`src/rtl/mux_scan_pkg.sv`:
```
// Shared channel geometry and FSM encoding for the mux scan sequencer.
package mux_scan_pkg;
   localparam int NUM_CH = 4;
   localparam int CH_W   = 2;

   typedef enum logic [1:0] {
      IDLE  = 2'd0,
      DWELL = 2'd1,
      ROUTE = 2'd2
   } state_t;
endpackage

```
`src/rtl/mux_scan_next.sv`:
```
// Channel picker: lowest set mask bit, and the next enabled channel above cur_ch.
module mux_scan_next
   import mux_scan_pkg::*;
(
   input  logic [NUM_CH-1:0] mask,
   input  logic [CH_W-1:0]   cur_ch,
   output logic [CH_W-1:0]   next_ch,
   output logic              has_next,
   output logic [CH_W-1:0]   first_ch
);
   // Descending walk so the lowest qualifying bit is the last one written.
   always_comb begin
      next_ch  = cur_ch;
      has_next = 1'b0;
      first_ch = '0;
      for (int i = NUM_CH-1; i >= 0; i--) begin
         if (mask[i]) first_ch = CH_W'(i);
         if (mask[i] && (i > int'(cur_ch))) begin
            has_next = 1'b1;
            next_ch  = CH_W'(i);
         end
      end
   end
endmodule

```
`src/rtl/mux_scan_sequencer.sv`:
```
// Scans enabled mux channels, samples each after a dwell, and routes it to the dmux.
// Build option: define MUX_SCAN_VOTE_EN to capture a majority vote over the dwell.
module mux_scan_sequencer
   import mux_scan_pkg::*;
#(
   parameter int DWELL_CYCLES = 4,
   parameter int CNT_W        = 8
) (
   input  logic              clk,
   input  logic              rst,
   input  logic              start,
   input  logic              stop,
   input  logic              cont,
   input  logic [NUM_CH-1:0] ch_mask,
   input  logic              sample_in,
   output logic [CH_W-1:0]   mux_sel,
   output logic [CH_W-1:0]   dmux_sel,
   output logic              dmux_en,
   output logic              dmux_data,
   output logic              busy,
   output logic              frame_done
);
   state_t              state, state_nxt;
   logic [CH_W-1:0]     cur_ch, cur_nxt;
   logic [NUM_CH-1:0]   mask_lat, mask_nxt;
   logic                cont_lat, cont_nxt;
   logic [CNT_W-1:0]    cnt, cnt_nxt;
   logic                stop_pending, stop_nxt;
   logic [CH_W-1:0]     mux_sel_nxt, dmux_sel_nxt;
   logic                dmux_en_nxt, data_nxt, frame_done_nxt;
   logic                captured;

   logic [CH_W-1:0]     next_ch, first_in;
   logic                has_next;
   logic [CH_W-1:0]     first_unused, next_unused;
   logic                has_unused;

   mux_scan_next u_next (
      .mask     (mask_lat),
      .cur_ch   (cur_ch),
      .next_ch  (next_ch),
      .has_next (has_next),
      .first_ch (first_unused)
   );

   // Second picker looks at the live mask for start and continuous wrap.
   mux_scan_next u_first (
      .mask     (ch_mask),
      .cur_ch   ('0),
      .next_ch  (next_unused),
      .has_next (has_unused),
      .first_ch (first_in)
   );

`ifdef MUX_SCAN_VOTE_EN
   logic [CNT_W-1:0] ones, ones_nxt;
   logic [CNT_W:0]   ones_tot;

   assign ones_tot = {1'b0, ones} + {{CNT_W{1'b0}}, sample_in};
   assign captured = {ones_tot, 1'b0} > (CNT_W+2)'(DWELL_CYCLES);
   // Anything other than DWELL->DWELL either enters a new dwell or leaves one.
   assign ones_nxt = (state == DWELL && state_nxt == DWELL) ? ones_tot[CNT_W-1:0] : '0;

   always_ff @(posedge clk or posedge rst) begin
      if (rst) ones <= '0;
      else     ones <= ones_nxt;
   end
`else
   assign captured = sample_in;
`endif

   always_comb begin
      state_nxt      = state;
      cur_nxt        = cur_ch;
      mask_nxt       = mask_lat;
      cont_nxt       = cont_lat;
      cnt_nxt        = cnt;
      stop_nxt       = stop_pending;
      mux_sel_nxt    = mux_sel;
      dmux_sel_nxt   = dmux_sel;
      dmux_en_nxt    = 1'b0;
      data_nxt       = dmux_data;
      frame_done_nxt = 1'b0;
      unique case (state)
         IDLE: begin
            stop_nxt = 1'b0;
            if (start && !stop && (ch_mask != '0)) begin
               mask_nxt    = ch_mask;
               cont_nxt    = cont;
               cur_nxt     = first_in;
               mux_sel_nxt = first_in;
               cnt_nxt     = '0;
               state_nxt   = DWELL;
            end
         end
         DWELL: begin
            if (stop) stop_nxt = 1'b1;
            cnt_nxt = cnt + 1'b1;
            if (cnt == CNT_W'(DWELL_CYCLES-1)) begin
               data_nxt       = captured;
               dmux_en_nxt    = 1'b1;
               dmux_sel_nxt   = cur_ch;
               frame_done_nxt = !has_next;
               state_nxt      = ROUTE;
            end
         end
         ROUTE: begin
            // A stop raised during ROUTE itself still ends the scan here.
            stop_nxt = 1'b0;
            cnt_nxt  = '0;
            if (has_next && !(stop_pending || stop)) begin
               cur_nxt     = next_ch;
               mux_sel_nxt = next_ch;
               state_nxt   = DWELL;
            end else if (!has_next && cont_lat && !(stop_pending || stop)) begin
               mask_nxt = ch_mask;
               if (ch_mask != '0) begin
                  cur_nxt     = first_in;
                  mux_sel_nxt = first_in;
                  state_nxt   = DWELL;
               end else begin
                  state_nxt = IDLE;
               end
            end else begin
               state_nxt = IDLE;
            end
         end
         default: state_nxt = IDLE;
      endcase
   end

   always_ff @(posedge clk or posedge rst) begin
      if (rst) begin
         state        <= IDLE;
         cur_ch       <= '0;
         mask_lat     <= '0;
         cont_lat     <= 1'b0;
         cnt          <= '0;
         stop_pending <= 1'b0;
         mux_sel      <= '0;
         dmux_sel     <= '0;
         dmux_en      <= 1'b0;
         dmux_data    <= 1'b0;
         busy         <= 1'b0;
         frame_done   <= 1'b0;
      end else begin
         state        <= state_nxt;
         cur_ch       <= cur_nxt;
         mask_lat     <= mask_nxt;
         cont_lat     <= cont_nxt;
         cnt          <= cnt_nxt;
         stop_pending <= stop_nxt;
         mux_sel      <= mux_sel_nxt;
         dmux_sel     <= dmux_sel_nxt;
         dmux_en      <= dmux_en_nxt;
         dmux_data    <= data_nxt;
         busy         <= (state_nxt != IDLE);
         frame_done   <= frame_done_nxt;
      end
   end
endmodule

```
`config.mk`:
```
export PLATFORM = asap7
export DESIGN_NAME = mux_scan_sequencer
export DESIGN_NICKNAME = d
export VERILOG_FILES = /design/src/rtl/mux_scan_pkg.sv /design/src/rtl/mux_scan_next.sv /design/src/rtl/mux_scan_sequencer.sv
export SDC_FILE = /design/constraint.sdc
export NUM_CORES = 1
export LEC_CHECK = 0
export ABC_AREA = 1
export BUFFER_PORTS_ARGS = -buffer_cell BUFx2_ASAP7_75t_R
export CORE_MARGIN = 2
export CORE_UTILIZATION = 50
export CORNER = TC
export DETAILED_ROUTE_END_ITERATION = 8
export GPL_ROUTABILITY_DRIVEN = 0
export GPL_TIMING_DRIVEN = 0
export HOLD_SLACK_MARGIN = 3.0
export PLACE_DENSITY = 0.72
export SLEW_MARGIN = 10
export SYNTH_ARGS = -nofsm -noshare
export SYNTH_HDL_FRONTEND = slang
export SYNTH_SLANG_ARGS = --single-unit
```
`constraint.sdc`:
```
# times in ps, capacitances in fF
create_clock -name clk -period 560 [get_ports clk]
set_clock_uncertainty 20 [all_clocks]
set_input_delay 28 -clock clk [delete_from_list [all_inputs] [get_ports clk]]
set_output_delay 28 -clock clk [all_outputs]
set_load 10 [all_outputs]
```
; Yosys cells after proc, flatten, opt, wreduce, memory -nomap -nowiden
; Index checks and enable logic that the tools add are counted.
[totals]
regBits = 24
latchBits = 0
ramBits = 0
mem_bits_ro = 0
input_bits = 10
output_inout_bits = 8
elab_cells = 83
mem_count = 0
[classes]
addsub = 1
multipliers = 0
div = 0
n_lt_le_gt_ge = 3
n_eq_ne = 10
shifts = 0
n_mux = 33
bitwise_logic = 0
n_reduce_logical = 25
[op_table]
columns = op, n
row1 = 2-bit 2-to-1 mux, 15
row2 = 8-bit case mux with 3 select lines, 1
row3 = 4-bit 2-to-1 mux, 3
row4 = 1-bit 2-to-1 mux, 9
row5 = 8-bit by 1-bit adder with 8-bit output (second input constant), 1
row6 = 8-bit by 2-bit == test with 1-bit output (second input constant), 1
row7 = 1-bit logical AND, 8
row8 = 8-bit 2-to-1 mux, 1
row9 = 2-bit != test (second input constant), 4
row10 = 4-bit case mux with 2 select lines, 1
row11 = 2-bit AND reduction, 4
row12 = 3-bit != test (second input constant), 2
row13 = 2-bit case mux with 3 select lines, 1
row14 = 2-bit nonzero test, 3
row15 = 5-bit by 2-bit != test with 1-bit output (second input constant), 1
row16 = 5-bit AND reduction, 1
row17 = 2-bit greater-than comparator (first input constant), 2
row18 = 2-bit case mux with 2 select lines, 1
row19 = 4-bit AND reduction, 1
row20 = 4-bit nonzero test, 1
row21 = 1-bit zero test, 3
row22 = 3-bit nonzero test, 1
row23 = 2-bit by 1-bit == test with 1-bit output (second input constant), 1
row24 = 2-bit == test (second input constant), 1
row25 = 5 further kinds, 5

; Logic depth before layout (Yosys ltp)
; Gate-level depths: netlist (run 1).
[logic_depth]
ltp_word = 12
depth_mapped = 8
mapped_depth_nobuf = 8

; By module
; A second synthesis (run 1) with hierarchy kept.
[unflattened]
cells_unflattened = 177
hier_area_um2 = 23.882
[by_module_without_submodules]
columns = mod, instances, cells_each, area_each_um2
row1 = mux_scan_sequencer, 1, 141, 19.654
row2 = mux_scan_next, 2, 18, 2.114

; Worst setup path after synthesis (run 1)
; OpenSTA, ideal clock, no wires.
[synth_path]
path_kind = reg2reg
startpoint = reg, netlist name dmux_en
endpoint = reg cnt[7]
setup_time_ps = 27.7
t_arrival_ps = 217.9
required_ps = 512.3
slack_ps = 294.4
stages_incl_launch_ff = 9
path_buffers = 0
synth_period_minus_slack_ps = 265.6
path_cell_list = DFFASRHQNx1 -> INVx4 -> NOR2x2 -> INVx4 -> AND2x4 -> NAND2x2 -> INVx3 -> AOI21x1 -> OAI21x1
[synth_lines]
columns = element, line_no
row1 = to (signal assigned), mux_scan_sequencer.sv:151  ; cnt <= cnt_nxt;
row2 = to (decl), mux_scan_sequencer.sv:27  ; logic [CNT_W-1:0] cnt, cnt_nxt;

; Worst setup path after layout (run 1)
[layout_path]
startpoint = reg cnt[0]
endpoint = reg dmux_sel[1]
[layout_between]
elab_chain_cells = 2
[layout_rtl]
columns = element, line_no
row1 = 8-bit by 2-bit == test with 1-bit output, mux_scan_sequencer.sv:99  ; if (cnt == CNT_W'(DWELL_CYCLES-1)) begin
row2 = 2-bit AND reduction (no line), --
row3 = to (signal assigned), mux_scan_sequencer.sv:154  ; dmux_sel <= dmux_sel_nxt;
row4 = to (decl), mux_scan_sequencer.sv:17  ; output logic [CH_W-1:0] dmux_sel,
; No other way between the ends.
; A chain may end at the register's enable or synchronous reset.

==> results of run 1 <==
## cell type report
class                           instances  area share
Tap cell                               46      0.0537
Timing Repair Buffer                   30      0.0875
Clock buffer                            3     0.00875
Buffer                                  3      0.0123
Tie cell                               22      0.0385
Sequential cell                        22       0.334
Multi-Input combinational cell         91       0.408
Inverter                               30      0.0578
## layer usage
metal	up-vias	routed length, um	global-route usage
M7	-	0	0
M6	0	0	0
M5	0	10	0.0141
M4	11	27	0.0155
M3	48	159	0.0763
M2	750	136	0.0854
M1	542	-	-
## worst paths after layout
| kind | end | depth (start not counted) | slack [ps] | start |
|---|---|---|---|---|
| max in group asynchronous | stop_pending | 3 | 469 | rst |
| min | cont_lat | 4 | 5 | cont |
| max reg2reg | dmux_sel[1] | 7 | 296 | cnt[0] |
| min in group asynchronous | dmux_sel[1] | 3 | 18 | rst |
| max | dmux_sel[1] | 7 | 296 | cnt[0] |
| min reg2reg | mask_lat[3] | 1 | 35 | mask_lat[3] |
## where the power goes
| part | leakage [nW] | total [mW] | internal, mW | switching [mW] |
|---|---|---|---|---|
| sequential | 3.92 | 0.0347 | 0.0341 | 0.000509 |
| combinational | 16.1 | 0.00991 | 0.00356 | 0.00634 |
| clock | 0.205 | 0.0189 | 0.00562 | 0.0133 |
| total | 20.2 | 0.0635 | 0.0433 | 0.0201 |
## logic make-up (layout without fill, tap and decap cells)
group | after synthesis | after routing | synth area share
other | 1 | 22 | 0.00215
flip-flops | 22 | 22 | 0.410
buffers and inverters | 33 | 66 | 0.0861
AO/OA/AOI/OAI | 28 | 28 | 0.161
AND/OR/NAND/NOR | 60 | 60 | 0.316
XOR/XNOR | 3 | 3 | 0.0237
## state kept, by name (all words and copies together), names as in the netlist
signal        flops
cont_lat          1
stop_pending      1
dmux_sel          2
cnt               8
dmux_data         1
mask_lat          3
cur_ch            2
dmux_en           1
state             1
busy              1
frame_done        1
## Yosys cell counts, types with 3 or more instances
cell type,number,share of area
OAI22x1,3,0.022
OAI21x1,14,0.080
INVx1,26,0.056
NOR2x1,12,0.052
AND2x2,3,0.013
NOR2x2,4,0.029
DFFASRHQNx1,22,0.41
OR3x1,4,0.017
NAND2x1,20,0.086
AO21x1,4,0.017
NAND3x1,8,0.063
NAND2x2,4,0.029
AOI21x1,4,0.023
## repair_timing
action                                  CTS  global route
setup buffers                             0             0
endpoints found under the setup margin    0             0
resized for setup                         0             0
hold buffers                             13             0
hold endpoints to repair                 13             0
## through the flow
step           worst slack (ps)  total power [mW]  cells  hold slack [ps]   util
6_report                    296            0.0635    247             4.58  0.637
3_5_place_dp                298            0.0443    231             37.7  0.607
2_1_floorplan               294            0.0421    168             15.2      -
3_3_place_gp                300            0.0441    231             36.6  0.607
5_1_grt                     285            0.0656    247             4.14  0.637
4_1_cts                     293            0.0638    247             4.60  0.637
## critical path, cell delays in order, from the launching register on
cell and delay, ps:
DFFASRHQNx1 83, NOR2x2 27, AND3x1 22, NAND2x1 20
INVx1 23, NAND2x2 25, NAND2x1 14, NAND2x1 14
==> reports/qor.yml, run 1 <==
layout:
  final_cell_mix: "34 x BUFx2, 26 x INVx1, 22 x DFFASRHQNx1, 22 x TIEHIx1, 20 x NAND2x1"
  fill_cells: 227
  syn2layout_area_growth_pct: 23.0
  final_common_cell: "BUFx2"
  drive_gt1_frac: 0.294
  antenna_cells: 0
  stdcell_area_um2: 25.0
  register_area_um2: 8.34
  multi_input_area_um2: 10.2
  fin_nets: 213
clock_network:
  root_buffer: "BUFx2"
  cts.path.max_buffers: 2
  clkTransAtPathRegs_ps: 36
  cts_made_buffers: 3
  clock_latency_ps: 47
  cts_tree: "done"
  htree_levels: 1
  clock_sinks: 22
drt:
  viasPerCell: 5.47
  drtIter0Drc: 10
  vias: 1351
  wl_um: 334
  wire_per_inst_um: 1.35
  first_pass_iters: 2
  post-route-drc-count: 0
  ant_nets: 0
floorplan:
  io_pins: 18
  fp.dieH_um: 10.4
  initial_core_util: 0.518
  dieWidth_um: 10.4
  coreArea_um2: 39.2
  die_area_um2: 108
  rows: 23
timing:
  drv_slew: 0
  tightest_slew_ps: 185
  tns_ps: 0
  max_freq_mhz: 3790
  hold_violations: 0
  final.period_utilization: 0.472
  slew_headroom: 0.423
  rsz0062_at_grt: "no"
  setup_viol: 0
  fin_crit_ps: 264
logic_synthesis:
  ys_warn_count: 1
  ys_async_sr_fraction: 1.00
  synth_area_um2: 20.3
  avgSynthCellArea_um2: 0.138
  synth_ff_type: "DFFASRHQNx1"
  yosys_register_bits: 22
  synth_seq_area_share: 0.410
  synthCells: 147
  netlist-cell-type-count: 27
critical_path:
  start_kind: "flip-flop"
  critPathArrivalTime_ps: 275
  cp-end-kind: "flip-flop"
  crit_fanout: 5
  critPathKind: "flip-flop to flip-flop"
  critical_path_required_ps: 571
global_routing:
  grt_pass1_vias: 1288
  overflow: 0
  grt_first_pass_wirelength_um: 568
  grt_max_degree: 23
  grtUsageTotal: 0.0393
worst_hold_path:
  hold_path.class: "primary input to flip-flop"
power:
  p_leak_nw: 20.2
  ir_worst_vdd_mv: 1.07
  powerDensity_nw_per_um2: 2540
job:
  drv_cap: 0
place:
  hpwl_um: 276
  numPortBuffers: 17
  place_area_um2: 23.8
outcome:
  outcome: "finished, final reports clean"
(Power assumes the default switching activity.)
==> run 2, diff against run 1 <==
--- a/config.mk
+++ b/config.mk
@@ -5,7 +5,7 @@
 export SDC_FILE = /design/constraint.sdc
 export NUM_CORES = 1
 export LEC_CHECK = 0
-export ABC_AREA = 1
+export ABC_AREA = 0
 export BUFFER_PORTS_ARGS = -buffer_cell BUFx2_ASAP7_75t_R
 export CORE_MARGIN = 2
 export CORE_UTILIZATION = 50
==> constraint.sdc (replaced) <==
# times in ps, capacitances in fF
create_clock -name clk -period 255 [get_ports clk]
set_clock_uncertainty 20 [all_clocks]
set_input_delay 12.75 -clock clk [delete_from_list [all_inputs] [get_ports clk]]
set_output_delay 12.75 -clock clk [all_outputs]
set_load 10 [all_outputs]
==> run 2 against run 1 <==
Wire length up 18%. Worst hold slack worse by 1.4 ps. Final area up 2.9%. Critical path type unchanged. Clock-buffer cell count unchanged. Largest cell class unchanged. Cell count up 2.0%. Critical endpoint is now cur_ch[0]. Fmax up 4.8%.
==> reports/qor.yml, run 2 <==
timing:
  final.period_utilization: 0.988
  tightest_slew_ps: 187
  holdWs_ps: 3.19
  drv_slew: 0
  max_freq_mhz: 3970
  setup_viol: 0
  fin_crit_ps: 252
  tns_ps: 0
  hold_violations: 0
  rsz0062_at_grt: "yes"
  slew_headroom: 0.417
clock_network:
  cts_made_buffers: 3
  root_buffer: "BUFx2"
  htree_levels: 1
  clock_latency_ps: 48
  clock_sinks: 22
  cts_tree: "done"
  cts.path.max_buffers: 2
  clkTransAtPathRegs_ps: 36
drt:
  ant_nets: 0
  first_pass_iters: 2
  m3_wirelength_um: 202
  vias: 1525
  post-route-drc-count: 0
  drtIter0Drc: 16
  m4_length_um: 35
  wirelength_m2_um: 145
  wire_per_inst_um: 1.56
  viasPerCell: 6.05
  wl_um: 394
layout:
  top_register: "cnt"
  fin_nets: 222
  drive_gt1_frac: 0.490
  final_common_cell: "BUFx2"
  stdcell_area_um2: 25.7
  antenna_cells: 0
  largest_reg_flops: 8
  syn2layout_area_growth_pct: 39.4
  layoutNonFillerInstCount: 252
  final_cell_mix: "41 x BUFx2, 22 x DFFASRHQNx1, 22 x TIEHIx1"
  reg_top3: "cnt x8, mask_lat x3"
logic_synthesis:
  synth_area_um2: 18.4
  synth_most_common_cell: "DFFASRHQNx1"
  synth_top_area_share: 0.452
  synth.top_cells.by_area: "DFFASRHQNx1 45%, OA21x2 6.1%, OAI21x1 5.7%, AO21x1 4.7%, INVx1 4.5%"
  netlist-cell-type-count: 34
  ys_warn_count: 1
  yosys-top-cells-count: "22 x DFFASRHQNx1, 19 x INVx1, 11 x OA21x2"
  synthCells: 126
  synth_seq_area_share: 0.452
  netlist.top_cell.by_area: "DFFASRHQNx1"
  avgSynthCellArea_um2: 0.146
  yosys_register_bits: 22
  ys_async_sr_fraction: 1.00
  synth_ff_type: "DFFASRHQNx1"
outcome:
  outcome: "finished, final reports clean"
floorplan:
  die_area_um2: 101
  dieWidth_um: 10.1
  rows: 21
  fp.dieH_um: 10.1
  coreArea_um2: 34.0
  io_pins: 18
  initial_core_util: 0.543
critical_path:
  cp-end-kind: "flip-flop"
  critPathSlowestCell: "DFFASRHQNx1"
  crit_fanout: 6
  cpLargestDelayFamily: "flip-flops"
  crit_chain: "BUFx6f, INVx5, AND5x2, OA21x2, AND3x1, AO221x2"
  slowest_delay_ps: 68
  ff2ff_setup_slack_ps: 3
  critPathArrivalTime_ps: 265
  start_kind: "flip-flop"
  critPathKind: "flip-flop to flip-flop"
  critical_path_required_ps: 268
  crit_buf_inv: 2
place:
  place_inst: 206
  place_area_um2: 21.8
  hpwl_um: 260
  numPortBuffers: 17
global_routing:
  grt_max_degree: 23
  grt_first_pass_wirelength_um: 615
  grtUsageTotal: 0.0455
  overflow: 0
  grt_pass1_vias: 1368
power:
  powerDensity_nw_per_um2: 4720
  ir_worst_vdd_mv: 2.18
  p_leak_nw: 25.4
worst_hold_path:
  hold_path.class: "primary input to async pin"
job:
  drv_cap: 0
-- run 2: cell count changes in the layout (fill, tap and decap cells not counted), moves of 5 or more --
| cell | previous run | this run |
|---|---|---|
| BUFx3 | 1 | 20 |
| NAND2x1 | 20 | 6 |
| OA21x2 | 1 | 11 |
| NAND3x1 | 8 | 0 |
| NOR2x1 | 12 | 4 |
| BUFx2 | 34 | 41 |
| INVx1 | 26 | 19 |
| AO21x1 | 4 | 10 |
| OA211x2 | 0 | 5 |
| OAI21x1 | 14 | 9 |
-- run 2: metal layers --
layer | vias to the layer above | track usage | part of all wire
M2 | 834 | 0.0980 | 0.37
M3 | 94 | 0.0957 | 0.51
M1 | 585 | - | -
M5 | 0 | 0.0108 | 0.025
M6 | 0 | 0 | 0
M7 | - | 0 | 0
M4 | 12 | 0.0157 | 0.089
-- run 2: kinds of logic (layout without fill, tap and decap cells) --
group	Yosys count	in the layout	synth area share
AOI/OAI and AO/OA	44	44	0.263
and+or+nand+nor	34	34	0.204
xor gates and xnor gates	1	1	0.00870
other	1	22	0.00237
DFF	22	22	0.452
buffers and inverters	24	87	0.0696
-- run 2: power by group --
part	total, mW	switching [mW]	internal, mW
clock	0.0427	0.0303	0.0124
sequential	0.0650	0	0.0650
combinational	0.0138	0.00775	0.00601
-- run 2: path summary, 6_finish.rpt --
path	from	end	depth (start not counted)
worst max-delay path	dmux_en	cur_ch[0]	6
worst min-delay path	rst	busy	3
worst max register to register	dmux_en	cur_ch[0]	6
worst min register to register	cnt[4]	cnt[4]	2
max in group asynchronous	rst	state[0]	3
min in group clk	sample_in	dmux_data	5
-- run 2: final cells by class --
type,count,area [um^2]
tie cells,22,0.962
plain buffers,2,0.233
flip-flops and latches,22,8.34
well taps,42,1.22
repair buffers,60,4.87
clock buffers,3,0.219
multi-input cells,79,8.79
inverters,22,1.06
fillers,176,8.28
-- run 2: timing repair --
| action | CTS | global route |
|---|---|---|
| endpoints found under the hold margin | 30 | 1 |
| resized for setup | 0 | 3 |
| setup endpoints to repair | 16 | 7 |
| setup buffers | 13 | 9 |
| hold buffers | 20 | 1 |
| pin swaps | 1 | 11 |
-- run 2: worst min-delay path: cells and delay by family --
| kind | cells | cell delay, ps |
|---|---|---|
| buffers and inverters | 3 | 104 |
-- run 2: per-stage QoR --
stage	util	worst slack, ps	power [mW]
after floorplan	-	-21.7	0.0725
after global placement	0.642	-14.9	0.0759
after detailed placement	0.642	-14.9	0.0759
after CTS	0.728	0.305	0.120
after global routing	0.756	-0.568	0.125
final	0.756	3.07	0.121
